File: config.mk
export PLATFORM = asap7
export DESIGN_NAME = cla_pipe_adder
export DESIGN_NICKNAME = d
export VERILOG_FILES = /design/src/rtl/cla_pipe_adder.sv
export SDC_FILE = /design/constraint.sdc
export NUM_CORES = 1
export LEC_CHECK = 0
export BUFFER_PORTS_ARGS = -buffer_cell BUFx3_ASAP7_75t_R
export CELL_PAD_IN_SITES_DETAIL_PLACEMENT = 0
export CELL_PAD_IN_SITES_GLOBAL_PLACEMENT = 2
export CORE_MARGIN = 2.5
export CORE_UTILIZATION = 39
export CORNER = TC
export DETAILED_ROUTE_END_ITERATION = 10
export PLACE_DENSITY_LB_ADDON = 0.1
export SETUP_SLACK_MARGIN = 5.0
export SLEW_MARGIN = 10
export SYNTH_ARGS = -nofsm -noshare
export SYNTH_HDL_FRONTEND = slang
export SYNTH_SLANG_ARGS = --single-unit
File: constraint.sdc
# times in ps, capacitances in fF
create_clock -name clock -period 350 [get_ports clock]
set_clock_uncertainty 15 [all_clocks]
set_input_delay 105 -clock clock [delete_from_list [all_inputs] [get_ports clock]]
set_output_delay 105 -clock clock [all_outputs]
set_load 2 [all_outputs]
File: src/rtl/cla_pipe_adder.sv
// Two-stage pipelined carry-lookahead adder with valid/ready handshakes.
// Stage 1 registers bit and group generate/propagate; stage 2 resolves carries and sums.
module cla_pipe_adder #(
  parameter int WIDTH = 32,
  parameter int GROUP = 4
) (
  input  logic             clock,
  input  logic             clear,
  input  logic             in_valid,
  output logic             in_ready,
  input  logic [WIDTH-1:0] a,
  input  logic [WIDTH-1:0] b,
  input  logic             cin,
  output logic             out_valid,
  input  logic             out_ready,
  output logic [WIDTH-1:0] sum,
  output logic             cout,
  output logic             ovf
);

  localparam int NG = WIDTH / GROUP;

  logic             s1_valid;
  logic [WIDTH-1:0] g_r, p_r;
  logic [NG-1:0]    gg_r, gp_r;
  logic             cin_r;

  logic s2_adv, s1_adv, accept;

  logic [WIDTH-1:0] g_c, p_c;
  logic [NG-1:0]    gg_c, gp_c;

  logic [NG:0]      gc;
  logic [WIDTH-1:0] bc;
  logic [WIDTH-1:0] sum_c;
  logic             cout_c, ovf_c;
  logic             c_acc, prod, ci;

  assign s2_adv   = !out_valid || out_ready;
  assign s1_adv   = s1_valid && s2_adv;
  assign in_ready = !s1_valid || s2_adv;
  assign accept   = in_valid && in_ready;

  // Bit and group generate/propagate from the raw operands
  always_comb begin
    g_c  = a & b;
    p_c  = a ^ b;
    gg_c = '0;
    gp_c = '1;
    for (int j = 0; j < NG; j++) begin
      for (int k = 0; k < GROUP; k++) begin
        gg_c[j] = g_c[j*GROUP+k] | (p_c[j*GROUP+k] & gg_c[j]);
        gp_c[j] = gp_c[j] & p_c[j*GROUP+k];
      end
    end
  end

  // Each group carry is a flat sum of products over the registered G/P terms
  always_comb begin
    gc    = '0;
    bc    = '0;
    c_acc = 1'b0;
    prod  = 1'b0;
    ci    = 1'b0;
    gc[0] = cin_r;
    for (int j = 0; j < NG; j++) begin
      c_acc = 1'b0;
      for (int k = 0; k <= j; k++) begin
        prod = gg_r[k];
        for (int m = k + 1; m <= j; m++) begin
          prod = prod & gp_r[m];
        end
        c_acc = c_acc | prod;
      end
      prod = cin_r;
      for (int m = 0; m <= j; m++) begin
        prod = prod & gp_r[m];
      end
      gc[j+1] = c_acc | prod;
    end
    for (int j = 0; j < NG; j++) begin
      ci = gc[j];
      for (int k = 0; k < GROUP; k++) begin
        bc[j*GROUP+k] = ci;
        ci = g_r[j*GROUP+k] | (p_r[j*GROUP+k] & ci);
      end
    end
  end

  assign sum_c  = p_r ^ bc;
  assign cout_c = gc[NG];
  assign ovf_c  = bc[WIDTH-1] ^ cout_c;

  always_ff @(posedge clock or negedge clear) begin
    if (!clear) begin
      s1_valid  <= 1'b0;
      g_r       <= '0;
      p_r       <= '0;
      gg_r      <= '0;
      gp_r      <= '0;
      cin_r     <= 1'b0;
      out_valid <= 1'b0;
      sum       <= '0;
      cout      <= 1'b0;
      ovf       <= 1'b0;
    end else begin
      if (accept) begin
        g_r      <= g_c;
        p_r      <= p_c;
        gg_r     <= gg_c;
        gp_r     <= gp_c;
        cin_r    <= cin;
        s1_valid <= 1'b1;
      end else if (s1_adv) begin
        s1_valid <= 1'b0;
      end

      if (s1_adv) begin
        sum       <= sum_c;
        cout      <= cout_c;
        ovf       <= ovf_c;
        out_valid <= 1'b1;
      end else if (s2_adv) begin
        out_valid <= 1'b0;
      end
    end
  end

endmodule
## Word level (Yosys, flattened, before mapping)

Cells that the tools add are included.

| operators by class | value |
|---|---|
| multiplexer cells | 4 |
| bitwise operators | 196 |
| reductions and logical operators | 8 |

Operators with widths:

| cell | number |
|---|---|
| AND 1 bit | 108 |
| bitwise OR 1 bit | 84 |
| bitwise XOR 32 bit | 2 |
| AND 32 bit | 1 |
| two-way mux 1 bit | 4 |
| nonzero test 2 bit | 2 |
| logical AND 1 bit | 2 |
| logical NOT 1 bit | 2 |
| logical OR 1 bit | 2 |
| bitwise XOR 1 bit | 1 |

| word-level totals | value |
|---|---|
| register bits | 116 |
| bits of input ports | 69 |
| logic and storage cells | 218 |

## Depth between registers and ports, before layout

Gate-level depths: netlist (run 1).

| depth | value |
|---|---|
| depth in word-level cells | 20 |
| depth in mapped cells | 7 |

## Worst setup path after synthesis (run 1)

No wires, ideal clock.

| path | value |
|---|---|
| kind | in2reg |
| start point | input out_ready |
| end point | register sum[12] |
| arrival | 276.2 ps |
| setup slack | 40.0 ps |
| cell stages on the path | 7 |
| buffers on the path | 3 |
| cells stage by stage | NOR2x1 > OR2x2 > BUFx2 > BUFx2 > BUFx3 > NAND2x1 > OA21x2 |

| between the ends | value |
|---|---|
| word-level cells in the longest chain between the ends | 2 |

Ends and longest elaborated chain:

| item | RTL line | text |
|---|---|---|
| start: declaration | 15 | `input logic out_ready,` |
| logical OR 1 bit | 39 | `assign s2_adv = !out_valid \|\| out_ready;` |
| logical AND 1 bit | 40 | `assign s1_adv = s1_valid && s2_adv;` |
| end signal: assignment | 119 | `sum <= sum_c;` |
| end: declaration | 16 | `output logic [WIDTH-1:0] sum,` |

No other way between the ends.
A chain may end at the register's enable or synchronous reset.

## Worst setup path after layout (run 1)

| path | value |
|---|---|
| start point | register s1_valid |
| end point | output in_ready |

| between the ends | value |
|---|---|
| word-level cells in the longest chain between the ends | 2 |

Ends and longest elaborated chain:

| item | RTL line | text |
|---|---|---|
| start: declaration | 23 | `logic s1_valid;` |
| start signal: assignment | 96 | `s1_valid <= 1'b0;` |
| start signal: assignment | 113 | `s1_valid <= 1'b1;` |
| start signal: assignment | 115 | `s1_valid <= 1'b0;` |
| logical NOT 1 bit | 41 | `assign in_ready = !s1_valid \|\| s2_adv;` |
| logical OR 1 bit | 41 |  |
| end: declaration | 10 | `output logic in_ready,` |

No other way between the ends.

==> reports/qor.txt, run 1 <==
Post-synthesis register bit count: 109
Leading cell type in the layout, fill and taps excluded: BUFx3
Number of diodes: 0
Share of cells above drive strength 1: 0.4000
Seq/Total Area, Yosys: 0.4469
Achievable Freq: 3038 MHz
Ports: 105
Initial cell density of the core: 0.3988
CP top delay family: flip-flops
Clk sinks: 109
Slowest-stage cell, CP: DFFASRHQNx1
Fin crit share: 0.9405
Startpoint Class: flop
Die width: 20.40 microns
CTS Buffer Depth: 2
Drt pass-1 iters: 4
Filler Cell Count: 1243
DRC viols: 0
Slew Viols, Final: 0
Fin nets: 905
Pin slew with the least headroom to its limit: 235.9 ps
GPL Wtd Cong: 0.5261
H-tree depth: 3
Post-synthesis instance area: 92.47 sq um
Post-Place Setup Slack: 18.09 ps
Max-cap viol count: 0
CTS Root Cell: BUFx4
CTS tree: done
Grt ovf: 0
WP data arrival: 209 ps
Setup Viol. Count Final: 0
PostCTS Resize Cnt: 0
Hold buffers post-CTS: 0
Port Buf Inserts: 104
Final Power: 1.149 mW
Core Box Area: 231.9 sq um
Min Tclk post-route: 329.2 ps
Max rail drop VDD: 2.912 mV
CTS buffer count: 9
Synthesis Warnings: 1
Hold WS: 28.80 ps
Synth Instances: 623
Worst-path maximum fanout: 4
Worst-path cell chain: OR3x1 -> BUFx3
Power Dens Cells: 10350 mW/mm^2
Fin Setup TNS: 0 ps
Syn avg cell area: 0.1484 sq um
Hold Fails Final Rpt: 0
Vias per cell: 6.649
Worst-path clk slew: 29 ps
CP peak stage delay: 66 ps
Worst slew margin: 0.2628
Post-CTS setup buffers: 2
Die Y: 20.40 microns
Average wire per standard cell: 2.138 microns
Iter 0 DRT Violations: 128
CP required: 230 ps
Critical Path End Type: primary output
Outcome: finished, final reports clean
Area grow syn2layout: 20.10%
Die area: 416.0 sq um
Routed Antenna Nets: 0
CP Class: flop to primary output
Via count: 6330
Commonest non-fill, non-tap cells in the layout: BUFx3 (112), DFFASRHQNx1 (109), TIEHIx1 (109)
Largest net degree at the start of global routing: 110
First-pass GRT wire length: 3.193 mm
Clock latency on the worst-skew pair: 68 ps
Multi-input logic area: 45.99 sq um
Yosys cell types: 37
Hold Path Class: input pin to flop
Worst Path Buf+Inv: 1
Leakage: 74.70 nW
Vias in the first global route: 6068
FP Rows: 56
Final WL: 2.035 mm
Setup slack after layout: 20.84 ps
Post-DP HPWL: 1.545 mm
GRT Overall Usage: 0.05987
RSZ-0062 raised after global routing: no
Sequential cell area: 41.32 sq um
==> power by group <==
part | leakage (nW) | switching (mW) | internal [mW] | total (mW)
sequential | 19.4 | 0.0714 | 0.417 | 0.489
clock | 1.94 | 0.119 | 0.0748 | 0.194
combinational | 53.4 | 0.204 | 0.263 | 0.467
==> final cells by class <==
cell class / instances / share of cell area
inverter: 66 / 0.02599
timing repair buffer: 121 / 0.1011
clock inverter: 3 / 0.002101
multi-input combinational: 420 / 0.4141
sequential: 109 / 0.3721
tie: 109 / 0.04293
tap: 112 / 0.02941
clock buffer: 12 / 0.01234
==> Yosys cell counts <==
cell / number / area [sq um]
NAND2x1: 55 / 4.811
DFFASRHQNx1: 109 / 41.32
AO221x1: 1 / 0.1458
OA211x2: 11 / 1.283
OR5x1: 3 / 0.3499
TIEHIx1: 1 / 0.04374
BUFx4f: 2 / 0.2333
INVx1: 66 / 2.887
AND3x2: 1 / 0.1021
OR4x1: 7 / 0.7144
AOI211x1: 1 / 0.1750
NOR3x1: 2 / 0.3208
XOR2x2: 48 / 7.698
AND4x1: 5 / 0.5103
NAND2x2: 1 / 0.1458
BUFx2: 17 / 1.239
AO22x1: 2 / 0.2624
NAND3x1: 1 / 0.1604
AOI221x1: 5 / 1.021
MAJx2: 24 / 3.149
AND2x2: 21 / 1.837
AO211x2: 1 / 0.2333
BUFx6f: 1 / 0.1458
AOI21x1: 2 / 0.2333
OAI21x1: 13 / 1.516
OR3x1: 15 / 1.312
AO21x1: 46 / 4.024
XNOR2x2: 4 / 0.6415
AOI22x1: 1 / 0.1458
OA21x2: 77 / 7.859
AO31x2: 2 / 0.4666
AND5x1: 9 / 1.050
NOR2x1: 22 / 1.925
AND3x1: 30 / 2.624
OA31x2: 3 / 0.6561
OR2x2: 7 / 0.6124
BUFx3: 7 / 0.6124
==> routing by layer <==
metal / track usage / part of all wire / wire, microns / vias to the layer above
M1: - / - / - / 2425
M2: 0.1365 / 0.40 / 820 / 3563
M3: 0.1112 / 0.45 / 906 / 274
M4: 0.02435 / 0.099 / 202 / 68
M5: 0.02238 / 0.052 / 105 / 0
M6: 0 / 0 / 0 / 0
M7: 0 / 0 / 0 / -
==> worst register-to-register path, delay by kind of cell, from the launching register on <==
family          cells  stage delay [ps]
xor+xnor            1               35
compound gates      3              108
flops               1               81
simple gates        1               61
==> cells by family (layout without fill, tap and decap cells) <==
| family | count (synthesis) | in the layout | share of synthesized area |
|---|---|---|---|
| simple gates | 179 | 179 | 0.1782 |
| compound gates | 165 | 165 | 0.1949 |
| flops | 109 | 109 | 0.4469 |
| buf+inv | 93 | 202 | 0.05535 |
| xor+xnor | 52 | 52 | 0.09019 |
| fa+ha+maj | 24 | 24 | 0.03406 |
| other cells | 1 | 109 | 0.0004730 |
==> through the flow <==
stage,std cells,cell area (sq um),utilization
after floorplan,731,97.19,-
after global placement,935,109.3,0.4713
after detailed placement,935,109.3,0.4713
after CTS,952,111.1,0.4789
after global routing,952,111.1,0.4789
final,952,111.1,0.4789
==> state kept, by name, summed over array words and instances (netlist names) <==
signal	cells
gg_r	8
s1_valid	1
cin_r	1
ovf	1
out_valid	1
gp_r	8
sum	32
cout	1
g_r	24
p_r	32
==> final timing paths <==
kind / startpoint / cells after the start / end / slack (ps)
worst max-delay path: s1_valid / 2 / in_ready / 21
worst min-delay path: out_ready / 2 / out_valid / 29
worst max register to register: gp_r[2] / 5 / sum[22] / 34
worst min register to register: sum[11] / 1 / sum[11] / 50
max in group asynchronous: clear / 2 / sum[25] / 205
min in group asynchronous: clear / 2 / sum[8] / 30
Note: power is estimated with default switching activity, not from simulation.
==> run 2: changes to the inputs <==
--- a/config.mk
+++ b/config.mk
@@ -12,7 +12,7 @@
 export CORE_UTILIZATION = 39
 export CORNER = TC
 export DETAILED_ROUTE_END_ITERATION = 10
-export PLACE_DENSITY_LB_ADDON = 0.1
+export PLACE_DENSITY_LB_ADDON = 0.25
 export SETUP_SLACK_MARGIN = 5.0
 export SLEW_MARGIN = 10
 export SYNTH_ARGS = -nofsm -noshare
==> reports/qor.txt, run 2 (synthesis results as in run 1) <==
Outcome: finished, final reports clean
Design Area, Final: 111.7 sq um
Fin Setup TNS: 0 ps
Die area: 416.0 sq um
Setup Viol. Count Final: 0
FP Rows: 56
Commonest non-fill, non-tap cells in the layout: BUFx3 (114), DFFASRHQNx1 (109), TIEHIx1 (109)
Hold Fails Final Rpt: 0
GRT Overall Usage: 0.06029
CTS Buffer Depth: 2
Post-DP HPWL: 1.637 mm
Slew Viols, Final: 0
Routed Antenna Nets: 0
Startpoint Class: flop
M3 wire length: 925 microns
Die Y: 20.40 microns
Power Dens Cells: 10400 mW/mm^2
Drt pass-1 iters: 4
Die width: 20.40 microns
Cell Area, Placed: 109.9 sq um
Post-Place Setup Slack: 18.06 ps
Clock latency on the worst-skew pair: 67 ps
Pin slew with the least headroom to its limit: 129.4 ps
Vias per cell: 6.703
GPL Wtd Cong: 0.5473
CTS tree: done
Share of cells above drive strength 1: 0.4054
CP Class: flop to primary output
CTS buffer count: 9
Inst Count DP: 941
Area grow syn2layout: 20.78%
DRC viols: 0
R2r setup slk: 33 ps
Setup slack after layout: 15.76 ps
Achievable Freq: 2992 MHz
Largest regs: p_r: 32 flops, sum: 32 flops, g_r: 24 flops
Via count: 6421
WP data arrival: 214 ps
Fin util: 0.4816
Max-cap viol count: 0
Hold Path Class: input pin to flop
Initial cell density of the core: 0.3988
Clk sinks: 109
Port Buf Inserts: 104
CP required: 230 ps
Vias in the first global route: 5946
CTS Root Cell: BUFx4
H-tree depth: 3
Worst-path maximum fanout: 7
Hold buffers post-CTS: 0
Wl on M2: 852 microns
Ports: 105
Fin crit share: 0.9550
Iter 0 DRT Violations: 144
Leakage: 75.47 nW
RSZ-0062 raised after global routing: no
Core Box Area: 231.9 sq um
Post-route insts no fill: 958
Hold WS: 28.01 ps
Final Power: 1.161 mW
Final WL: 2.083 mm
Average wire per standard cell: 2.174 microns
Worst-path clk slew: 32 ps
Fin nets: 910
Largest net degree at the start of global routing: 37
Grt ovf: 0
Worst slew margin: 0.5958
M4 routed WL: 199 microns
Leading cell type in the layout, fill and taps excluded: BUFx3
Number of diodes: 0
Min Tclk post-route: 334.2 ps
Critical Path End Type: primary output
Max rail drop VDD: 2.694 mV
First-pass GRT wire length: 3.209 mm
==> run 2: path summary, 6_finish.rpt <==
| kind | start | endpoint | depth (start not counted) |
|---|---|---|---|
| worst max-delay path | s1_valid | in_ready | 2 |
| worst min-delay path | out_ready | out_valid | 2 |
| worst max register to register | gp_r[3] | sum[18] | 5 |
| worst min register to register | sum[11] | sum[11] | 1 |
| max in group asynchronous | clear | p_r[17] | 2 |
| min in group asynchronous | clear | sum[9] | 1 |
==> run 2: per-layer routing <==
| layer | GRT usage | up-vias | share of wire |
|---|---|---|---|
| M4 | 0.02492 | 65 | 0.096 |
| M1 | - | 2436 | - |
| M2 | 0.1397 | 3630 | 0.41 |
| M7 | 0 | - | 0 |
| M6 | 0 | 0 | 0 |
| M5 | 0.02257 | 2 | 0.051 |
| M3 | 0.1097 | 288 | 0.44 |
==> run 2: cell type report <==
cell class                      count  area (sq um)
Fill cell                        1263         120.2
Inverter                           66         2.887
Tie cell                          109         4.768
Tap cell                          112         3.266
Timing Repair Buffer              126         11.72
Sequential cell                   109         41.32
Clock inverter                      4        0.3791
Multi-Input combinational cell    420         46.00
Clock buffer                       12         1.341
==> run 2: where the power goes <==
part	switching, mW	internal (mW)	leakage (nW)
combinational	0.206	0.264	54.0
clock	0.127	0.0751	2.08
sequential	0.0707	0.417	19.4
==> run 2: worst max-delay path, stage by stage (launching register included) <==
cell and delay (ps):
DFFASRHQNx1 67, OR3x2 52, BUFx3 27
==> run 2: what timing repair did <==
| item | 4_1_cts | 5_1_grt |
|---|---|---|
| gates resized for setup | 1 | 0 |
| setup buffers | 1 | 0 |
| endpoints found under the setup margin | 1 | 0 |
==> run 3: changes to the inputs <==
--- a/config.mk
+++ b/config.mk
@@ -9,8 +9,9 @@
 export CELL_PAD_IN_SITES_DETAIL_PLACEMENT = 0
 export CELL_PAD_IN_SITES_GLOBAL_PLACEMENT = 2
 export CORE_MARGIN = 2.5
-export CORE_UTILIZATION = 39
+export CORE_UTILIZATION = 40
 export CORNER = TC
+export CTS_BUF_LIST = BUFx4_ASAP7_75t_R
 export DETAILED_ROUTE_END_ITERATION = 10
 export PLACE_DENSITY_LB_ADDON = 0.25
 export SETUP_SLACK_MARGIN = 5.0
==> reports/qor.txt, run 3 (synthesis results as in run 1) <==
Outcome: finished, final reports clean
Number of diodes: 0
Slew Viols, Final: 0
CTS buffer count: 9
Cell Area, Placed: 109.2 sq um
Leading cell type in the layout, fill and taps excluded: BUFx3
Power Dens Cells: 10240 mW/mm^2
Hold Fails Final Rpt: 0
Routed Antenna Nets: 0
R2r setup slk: 36 ps
M3 wire length: 884 microns
Initial cell density of the core: 0.4118
Iter 0 DRT Violations: 182
P_int: 0.7334 mW
RSZ-0062 raised after global routing: no
Commonest non-fill, non-tap cells in the layout: BUFx3 (117), DFFASRHQNx1 (109), TIEHIx1 (109)
Ports: 105
WP data arrival: 209 ps
Clock latency on the worst-skew pair: 69 ps
H-tree depth: 3
CTS tree: done
Max rail drop VDD: 2.802 mV
Post-route insts no fill: 952
Final WL: 2.008 mm
Drt pass-1 iters: 4
Fin Setup TNS: 0 ps
Die width: 20.20 microns
CTS Root Cell: BUFx4
First-pass GRT wire length: 3.149 mm
Clock share of power: 0.159
Core Box Area: 224.5 sq um
Startpoint Class: flop
DRC viols: 0
Port Buf Inserts: 104
Critical Path End Type: primary output
NetSw: 0.4005 mW
CP Class: flop to primary output
Max-cap viol count: 0
Post-DP HPWL: 1.552 mm
CP peak stage delay: 66 ps
Pin slew with the least headroom to its limit: 115.6 ps
Fin nets: 906
Largest net degree at the start of global routing: 50
Sw Share: 0.3532
Reg-to-reg endpoint: sum[18]
Design Area, Final: 110.8 sq um
Slowest-stage cell, CP: DFFASRHQNx1
Largest regs: p_r: 32 flops, sum: 32 flops, g_r: 24 flops
GRT Overall Usage: 0.05917
CTS Buffer Depth: 2
Wl on M2: 840 microns
R2R depth: 5
Hold buffers post-CTS: 0
Vias in the first global route: 5866
Setup Viol. Count Final: 0
CP required: 230 ps
Hold Path Class: input pin to async pin
GPL Wtd Cong: 0.5588
Fin crit share: 0.9392
Inst Count DP: 935
Via count: 6339
Average wire per standard cell: 2.109 microns
Achievable Freq: 3042 MHz
Die Y: 20.20 microns
Grt ovf: 0
Clk sinks: 109
FP Rows: 55
M4 routed WL: 176 microns
Share of cells above drive strength 1: 0.4026
Vias per cell: 6.659
Worst-path clk slew: 33 ps
Critical path startpoint: out_valid
Sequential power share: 0.429
Die area: 408.2 sq um
Combinational cell fraction of total power: 0.412
Worst-path maximum fanout: 5
Worst r2r src: gp_r[3]
Worst-path cell chain: OR3x2 -> BUFx3
Worst slew margin: 0.6386
Leakage: 74.17 nW
Min Tclk post-route: 328.7 ps
Area grow syn2layout: 19.77%
run 3: cell count changes in the layout (fill, tap and decap cells not counted):
cell / previous run / this run
INVx2: 0 / 4
BUFx6f: 12 / 2
BUFx3: 114 / 117
BUFx8: 2 / 0
BUFx2: 1 / 0
INVx5: 1 / 0
BUFx10: 0 / 3
run 3: repair_timing:
item                                    CTS  global route
endpoints found under the setup margin    1             1
setup buffers                             1             0
resized for setup                         0             1
run 3: final cells by class:
cell class	count	area, sq um
Multi-Input combinational cell	420	46.00
Tie cell	109	4.768
Inverter	66	2.887
Tap cell	110	3.208
Fill cell	1187	113.8
Clock inverter	7	0.5103
Timing Repair Buffer	122	11.14
Clock buffer	9	0.9185
Sequential cell	109	41.32
run 3: stage by stage:
step                      hold slack (ps)  total power [mW]  worst slack, ps  utilization
after floorplan                     47.43            0.8289            40.01            -
after global placement              49.36            0.9649            26.74       0.4864
after detailed placement            50.42            0.9683            21.93       0.4864
after CTS                           24.85             1.145            11.67       0.4932
after global routing                22.06             1.180            9.840       0.4932
final                               24.70             1.134            21.28       0.4932
run 3: routing by layer:
layer | vias to the layer above | share of wire | track usage
M6 | 0 | 0 | 0
M4 | 68 | 0.088 | 0.02411
M3 | 291 | 0.44 | 0.1043
M5 | 2 | 0.053 | 0.02170
M2 | 3550 | 0.42 | 0.1416
M1 | 2428 | - | -
M7 | - | 0 | 0
run 3: worst max path at each step:
stage	end	slack, ps	cells past startpoint
CTS	in_ready	12	2
global route	in_ready	10	2
floorplan	sum[12]	40	7
detailed placement	gp_r[5]	22	6
finish	in_ready	21	2
global placement	gp_r[5]	27	6
run 3: worst max-delay path, delay by kind of cell (launching register included):
kind                   cells  cell delay (ps)
AND/OR/NAND/NOR            1               48
flip-flops                 1               66
buffers and inverters      1               26
run 3: power groups by stage:
| stage | combinational [mW] | sequential [mW] | clock, mW |
|---|---|---|---|
| floorplan | 0.341 | 0.488 | 0 |
| global placement | 0.468 | 0.497 | 0 |
| detailed placement | 0.471 | 0.498 | 0 |
| CTS | 0.473 | 0.487 | 0.184 |
| global route | 0.493 | 0.493 | 0.194 |
| finish | 0.467 | 0.487 | 0.180 |
